<file path="src/rtl/uart_receive.sv">
// uart_receive: 8N1 serial-to-parallel UART receiver.
//
// Synchronises the asynchronous serial line, samples every bit at mid-symbol
// and hands each received byte to the consumer over a valid/ready handshake.
// Framing errors (stop bit sampled low) and overruns are reported.
//
// Ports:
//   Clock         system clock, rising-edge active
//   Reset         asynchronous, active-low reset
//   SIn           serial input, asynchronous, idles high
//   DataOut       received byte, stable while DataOutValid is high
//   DataOutValid  byte available, held until accepted
//   DataOutReady  consumer accepts the byte when high with DataOutValid
//   FramingError  one-cycle pulse when the stop bit is sampled low
//   Overrun       sticky: a byte completed while the previous one was pending
module uart_receive #(
    parameter int ClockFreq = 100_000_000,
    parameter int BaudRate  = 115_200
) (
    input  logic       Clock,
    input  logic       Reset,
    input  logic       SIn,
    output logic [7:0] DataOut,
    output logic       DataOutValid,
    input  logic       DataOutReady,
    output logic       FramingError,
    output logic       Overrun
);

    localparam int SymbolEdgeTime    = ClockFreq / BaudRate;
    localparam int SampleTime        = SymbolEdgeTime / 2;
    localparam int ClockCounterWidth = $clog2(SymbolEdgeTime);

    localparam logic [ClockCounterWidth-1:0] SampleCount =
        ClockCounterWidth'(SampleTime - 1);
    localparam logic [ClockCounterWidth-1:0] LastCount =
        ClockCounterWidth'(SymbolEdgeTime - 1);

    typedef enum logic [2:0] {
        IDLE,
        START,
        DATA,
        STOP,
        WAITIDLE
    } state_e;

    state_e                         state_q, state_d;
    logic                           sync1_q, sync1_d;
    logic                           sync2_q, sync2_d;
    logic [ClockCounterWidth-1:0]   clk_cnt_q, clk_cnt_d;
    logic [2:0]                     bit_cnt_q, bit_cnt_d;
    logic [7:0]                     shift_q, shift_d;
    logic [7:0]                     data_q, data_d;
    logic                           valid_q, valid_d;
    logic                           fe_q, fe_d;
    logic                           overrun_q, overrun_d;

    logic sin_sync;
    logic sample;
    logic accept;

    assign sin_sync = sync2_q;
    assign sample   = (clk_cnt_q == SampleCount);
    assign accept   = valid_q & DataOutReady;

    always_ff @(posedge Clock or negedge Reset) begin
        if (!Reset) begin
            state_q   <= IDLE;
            sync1_q   <= 1'b1;
            sync2_q   <= 1'b1;
            clk_cnt_q <= '0;
            bit_cnt_q <= '0;
            shift_q   <= '0;
            data_q    <= '0;
            valid_q   <= 1'b0;
            fe_q      <= 1'b0;
            overrun_q <= 1'b0;
        end else begin
            state_q   <= state_d;
            sync1_q   <= sync1_d;
            sync2_q   <= sync2_d;
            clk_cnt_q <= clk_cnt_d;
            bit_cnt_q <= bit_cnt_d;
            shift_q   <= shift_d;
            data_q    <= data_d;
            valid_q   <= valid_d;
            fe_q      <= fe_d;
            overrun_q <= overrun_d;
        end
    end

    always_comb begin
        sync1_d   = SIn;
        sync2_d   = sync1_q;
        state_d   = state_q;
        clk_cnt_d = clk_cnt_q;
        bit_cnt_d = bit_cnt_q;
        shift_d   = shift_q;
        data_d    = data_q;
        valid_d   = valid_q;
        fe_d      = 1'b0;
        overrun_d = overrun_q;

        if (accept) begin
            valid_d = 1'b0;
        end

        unique case (state_q)
            IDLE: begin
                if (!sin_sync) begin
                    state_d = START;
                end
            end
            START: begin
                if (sample) begin
                    bit_cnt_d = '0;
                    state_d   = sin_sync ? IDLE : DATA;
                end
            end
            DATA: begin
                if (sample) begin
                    shift_d[bit_cnt_q] = sin_sync;
                    bit_cnt_d          = bit_cnt_q + 3'd1;
                    if (bit_cnt_q == 3'd7) begin
                        state_d = STOP;
                    end
                end
            end
            STOP: begin
                if (sample) begin
                    if (sin_sync) begin
                        // Back to IDLE at mid-stop so a following start bit
                        // with no idle gap is still caught on time.
                        state_d = IDLE;
                        if (!valid_q || accept) begin
                            data_d  = shift_q;
                            valid_d = 1'b1;
                        end else begin
                            overrun_d = 1'b1;
                        end
                    end else begin
                        fe_d    = 1'b1;
                        state_d = WAITIDLE;
                    end
                end
            end
            WAITIDLE: begin
                // A held-low line (break) must not restart frames.
                if (sin_sync) begin
                    state_d = IDLE;
                end
            end
            default: begin
                state_d = IDLE;
            end
        endcase

        // The first low cycle seen in IDLE counts as 0, so the counter is
        // already 1 on the first START cycle and the sample strobe lands
        // SampleTime-1 cycles after that first low cycle.
        if (state_q == IDLE) begin
            clk_cnt_d = (state_d != IDLE) ? ClockCounterWidth'(1) : '0;
        end else if (clk_cnt_q == LastCount) begin
            clk_cnt_d = '0;
        end else begin
            clk_cnt_d = clk_cnt_q + ClockCounterWidth'(1);
        end
    end

    assign DataOut      = data_q;
    assign DataOutValid = valid_q;
    assign FramingError = fe_q;
    assign Overrun      = overrun_q;

endmodule

</file>
<file path="config.mk">
export PLATFORM = asap7
export DESIGN_NAME = uart_receive
export DESIGN_NICKNAME = d
export VERILOG_FILES = /design/src/rtl/uart_receive.sv
export SDC_FILE = /design/constraint.sdc
export NUM_CORES = 1
export LEC_CHECK = 0
export ABC_AREA = 1
export ABC_CLOCK_PERIOD_IN_PS = 287
export BUFFER_PORTS_ARGS = -buffer_cell BUFx2_ASAP7_75t_R
export CORE_MARGIN = 2.5
export CORE_UTILIZATION = 50
export CORNER = TC
export CTS_CLUSTER_SIZE = 24
export DETAILED_ROUTE_END_ITERATION = 6
export PLACE_DENSITY = 0.82
export SLEW_MARGIN = 10
export SYNTH_ARGS = -nofsm -noshare
export SYNTH_HDL_FRONTEND = slang
export SYNTH_SLANG_ARGS = --single-unit
</file>
<file path="constraint.sdc">
# times in ps, capacitances in fF
create_clock -name Clock -period 287 [get_ports Clock]
set_input_delay 14.35 -clock Clock [delete_from_list [all_inputs] [get_ports Clock]]
set_output_delay 14.35 -clock Clock [all_outputs]
set_load 5 [all_outputs]
</file>
==> run summary, run 1 <==
Cell Rows: 28
cell taking the most area after synthesis: DFFASRHQNx1
Max Cap Viol: 0
Largest stage delay, worst path: 82 ps
Final WS setup: 14.0 ps
Final Slew Violations: 0
synth top area cells: DFFASRHQNx1, OAI21x1, NAND2x1
final period utilization: 95.1%
vias in the first global route: 1,777
CP Launch Type: flop
FF-to-FF path depth: 7
CP endpoint: bit_cnt_q[0]
Residual DRC: 0
Fin. Hold Viols: 0
Area Growth Syn to Fin: 17.9%
Most common cell on crit path: NOR2x2
count leader, synth: INVx1
measured slew at the worst slew-check pin: 161 ps
Post-synth ARST share: 100%
CTS H-tree depth: 2
Post-Place Worst Slack: 13.6 ps
Critical Path Slowest Stage Cell: DFFASRHQNx1
slew margin rel.: 49.7%
antenna diode count: 0
clk root buf: BUFx2
layout cell share with drive strength beyond 1: 22.3%
fin nets: 286
Int Pwr: 0.153 mW
Cell Chain, Critical Path: NOR2x2 -> NAND3x2 -> NOR2x2 -> BUFx3 -> AND2x2 -> INVx1 -> AO21x1
Clk pwr share: 45.9%
die width: 12.8 µm
via/cell ratio: 5.60
clk buf depth: 2
Worst Setup SP: clk_cnt_q[4]
Power Density: 6090 nW/µm²
M3 usage: 7.40%
routing usage on M4: 1.28%
P_sw: 0.0660 mW
Syn Area/Cell: 0.139 µm²
1st-iter DRT viols: 38
largest net degree at the start of global routing: 38
Reg power frac: 46.5%
Post-Route WL: 473 µm
Data arrival, critical path: 308 ps
Most Crowded Layer GR: M2
Required @ worst endpoint: 322 ps
CP bufs+invs: 2
Cell Area, Synth: 30.5 µm²
Design Area, Final: 35.9 µm²
cell depth of the worst setup path: 7
ANT nets after route: 0
worst-path maximum fanout: 7
first-pass GRT wire length: 809 µm
Wirelength per Cell: 1.40 µm
Total GRT Usage: 3.70%
Initial Utilization: 52.2%
Top FF cell, synth: DFFASRHQNx1
fmax: 3660 MHz
Syn Inst Count: 219
Unique masters post-synth: 24
via count: 1,898
Final Util: 61.5%
CTS clk-pin slew, worst paths: 38 ps
routability cong.: 0.536
endpoint type of the worst setup path: flop
Die ar.: 164 µm²
clk_skew: 6.55 ps
type of the most critical hold path: input pin to async pin
die height: 12.8 µm
post-synth top area share: 46.1%
CTS tree: built
core area: 58.4 µm²
status: finished, final reports clean
TritonCTS Sinks: 37
Placed Area: 34.6 µm²
Peak VDD IR: 1.94 mV
M2 Usage GRT: 8.27%
Hold WS: 1.01 ps
sequential fraction of the synthesis area: 46.1%
Pleak: 26.9 nW
DP Wirelength: 372 µm
CP top delay family: simple AND/OR/NAND/NOR gates
YS warnings: 1
Synth top cells by count: INVx1, DFFASRHQNx1, NAND2x1, OAI21x1, NOR2x1
Final Setup Violations: 0
worst skew pair latency: 54 ps
# port buffers: 14
TritonCTS Buffers: 5
RSZ-0062 raised after global routing: no
global route overflow: 0
#FFs+latches synth: 37
reg2reg setup slack: 14 ps
reg2reg end: bit_cnt_q[0]
TritonRoute pass-1 iters: 2
# IOs: 15
kind of critical path: flop to flop
Comb pwr share: 7.6%
fraction of power spent switching nets: 30.2%
min Tclk post-route: 273 ps
reg2reg start: clk_cnt_q[4]
setup_tns: 0 ps
## cell type report
cell class	instances	area, µm²
clock inverter	1	0.0875
multi-input combinational	133	13.9
fill	317	22.5
tie	37	1.62
timing repair buffer	25	1.91
clock buffer	7	0.773
sequential	37	14.0
inverter	43	1.94
tap	56	1.63
## flip-flops by register name, indices dropped and copies added (netlist names)
signal,count
shift_q,8
FramingError,1
sync1_q,1
DataOutValid,1
state_q,3
DataOut,8
sin_sync,1
bit_cnt_q,3
clk_cnt_q,10
Overrun,1
## worst min-delay path by stage
stage | from | end | slack [ps] | cells past startpoint
finish | Reset | shift_q[7] | 1 | 2
CTS | Reset | state_q[2] | 2 | 2
detailed placement | SIn | sync1_q | 23 | 1
global route | Reset | state_q[0] | 4 | 2
global placement | SIn | sync1_q | 22 | 1
floorplan | Reset | sin_sync | -12 | 0
## power groups by stage
stage / Combinational, mW / Sequential [mW] / Clock (mW)
2_1_floorplan: 0.00939 / 0.105 / 0
6_report: 0.0167 / 0.102 / 0.100
3_3_place_gp: 0.0156 / 0.105 / 0
4_1_cts: 0.0168 / 0.102 / 0.102
3_5_place_dp: 0.0157 / 0.105 / 0
5_1_grt: 0.0180 / 0.102 / 0.106
## per-stage QoR
stage / total power, mW / cells
finish: 0.219 / 339
global route: 0.226 / 339
CTS: 0.221 / 338
detailed placement: 0.121 / 325
global placement: 0.121 / 325
floorplan: 0.115 / 255
## cell families after synthesis
family	Yosys count	synth area share (%)
AND/OR/NAND/NOR	90	30.2
AO/OA/AOI/OAI	39	13.5
flip-flops	37	46.1
other	1	0.144
XOR/XNOR	3	1.58
buffers and inverters	49	8.52
## worst register-to-register path: cells and delay by family (launching register included)
family          cells  stage delay [ps]
flops               1               82
simple gates        4              101
compound gates      1               23
buf+inv             2               47
## cell usage in the layout (no fill, tap or decap), types with 6 or more instances in the layout
cell type and count:
BUFx3 6, OAI21x1 21, BUFx2 24, AO21x1 13, INVx1 41, AND3x1 14, DFFASRHQNx1 37, AND2x2 10
NOR2x1 20, NAND2x1 21, TIEHIx1 37, NOR2x2 6
## repair_timing
item,CTS,global route
gates resized for setup,0,1
setup endpoints to repair,0,8
hold endpoints to repair,38,0
setup buffers,0,0
hold buffers,5,0
## per-layer routing
| layer | part of all wire, % | wire length (µm) | vias to the layer above |
|---|---|---|---|
| M3 | 51 | 241 | 88 |
| M4 | 8.9 | 42 | 8 |
| M7 | 0 | 0 | - |
| M1 | - | - | 767 |
| M5 | 1.9 | 9 | 0 |
| M6 | 0 | 0 | 0 |
| M2 | 38 | 180 | 1035 |
Note: power is estimated with default switching activity, not from simulation.
==> run 2, diff against run 1 <==
--- a/config.mk
+++ b/config.mk
@@ -8,7 +8,6 @@
 export ABC_AREA = 1
 export ABC_CLOCK_PERIOD_IN_PS = 287
 export BUFFER_PORTS_ARGS = -buffer_cell BUFx2_ASAP7_75t_R
-export CORE_MARGIN = 2.5
 export CORE_UTILIZATION = 50
 export CORNER = TC
 export CTS_CLUSTER_SIZE = 24
==> run 2 against run 1 <==
Compared with the run above:
- sequential cell count is the same
- register-to-register slack lost 6 ps
- die area shrank 41%
- non-clock buffer count grew 16
- clock power is essentially flat
- power grew 0.67%
- critical path depth is the same
- largest power group unchanged
==> run summary, run 2 (synthesis gave the netlist of run 1 again) <==
fin nets: 301
vias in the first global route: 1,782
ANT nets after route: 0
1st-iter DRT viols: 39
min Tclk post-route: 279 ps
Post-Route WL: 468 µm
Pleak: 29.5 nW
clk_skew: 4.82 ps
Cell Rows: 28
post-CTS sizing: 0
Initial Utilization: 51.8%
status: finished, final reports clean
layout cell share with drive strength beyond 1: 26.2%
global route overflow: 0
routability cong.: 0.519
die height: 9.80 µm
largest net degree at the start of global routing: 20
TritonRoute pass-1 iters: 2
via/cell ratio: 5.65
via count: 2,001
Residual DRC: 0
worst skew pair latency: 53 ps
Fin. Hold Viols: 0
Final Slew Violations: 0
Die ar.: 96.1 µm²
Wirelength per Cell: 1.32 µm
Peak VDD IR: 1.86 mV
worst-path maximum fanout: 13
DP Wirelength: 356 µm
Total GRT Usage: 6.12%
kind of critical path: flop to flop
Final Setup Violations: 0
TritonCTS Buffers: 5
Data arrival, critical path: 314 ps
CTS H-tree depth: 2
Power Density: 5930 nW/µm²
CTS clk-pin slew, worst paths: 37 ps
CP Launch Type: flop
Max Cap Viol: 0
commonest non-fill, non-tap cells in the layout: INVx1, DFFASRHQNx1, TIEHIx1, BUFx2
CTS tree: built
# IOs: 15
Placed Area: 34.6 µm²
RSZ-0062 raised after global routing: yes
type of the most critical hold path: input pin to async pin
Required @ worst endpoint: 322 ps
# port buffers: 14
FILL cells: 297
clk root buf: BUFx2
max FFs per register: 10
core area: 58.8 µm²
Design Area, Final: 37.1 µm²
most common cell after layout, fill and taps aside: INVx1
die width: 9.80 µm
Area Growth Syn to Fin: 22.0%
TritonCTS Sinks: 37
Hold WS: 4.46 ps
clk buf depth: 2
endpoint type of the worst setup path: flop
slew margin rel.: 72.6%
first-pass GRT wire length: 770 µm
Top reg by flops: clk_cnt_q
antenna diode count: 0
fmax: 3580 MHz
final period utilization: 97.2%
measured slew at the worst slew-check pin: 87.6 ps
[run 2: cell count changes in the layout (fill, tap and decap cells not counted)]
cell and delta:
NOR2x2 -1, BUFx3 +14, BUFx2 +2
[run 2: final cells by class]
type | instances | area [µm²] | share of cell area (%)
well taps | 56 | 1.63 | 4.40
tie cells | 37 | 1.62 | 4.36
inverters | 43 | 1.94 | 5.22
flip-flops and latches | 37 | 14.0 | 37.8
clock inverters | 1 | 0.0875 | 0.235
repair buffers | 41 | 3.28 | 8.83
multi-input cells | 132 | 13.8 | 37.1
clock buffers | 7 | 0.773 | 2.08
[run 2: final timing paths]
path / slack (ps) / start / cells past startpoint / end
max: 8 / clk_cnt_q[4] / 7 / DataOut[4]
min: 4 / Reset / 4 / shift_q[5]
max reg2reg: 8 / clk_cnt_q[4] / 7 / DataOut[4]
min reg2reg: 45 / sync1_q / 1 / sin_sync
max in group asynchronous: 220 / Reset / 4 / sin_sync
min in group Clock: 6 / SIn / 4 / sync1_q
[run 2: critical path: stages (launching register included)]
cell and delay (ps):
DFFASRHQNx1 81, NOR2x2 26, NAND3x2 25, NOR2x2 26, NAND2x2 25, NOR2x2 31
BUFx3 30, OAI21x1 13
[run 2: metrics by stage]
step	setup TNS, ps	utilization, %	cells	setup WS [ps]	total power, mW
floorplan	0	-	255	34.3	0.115
global placement	0	58.9	326	17.6	0.121
detailed placement	0	58.9	326	9.72	0.121
CTS	0	61.3	341	1.90	0.222
global route	-8.48	63.2	354	-2.82	0.227
finish	0	63.2	354	7.95	0.220
[run 2: power by group]
| part | internal (mW) | switching (mW) | total, mW |
|---|---|---|---|
| Combinational | 0.00479 | 0.0126 | 0.0174 |
| Clock | 0.0485 | 0.0527 | 0.101 |
| Sequential | 0.100 | 0.00163 | 0.102 |
[run 2: what timing repair did]
action | CTS | global route
endpoints found under the setup margin | 0 | 7
hold buffers | 7 | 0
setup buffers | 0 | 13
hold endpoints to repair | 22 | 0
[run 2: layer usage]
metal	GRT usage (%)	wire length (µm)
M2	13.6	175
M7	0	0
M5	1.62	9
M6	0	0
M3	12.5	249
M4	2.01	34
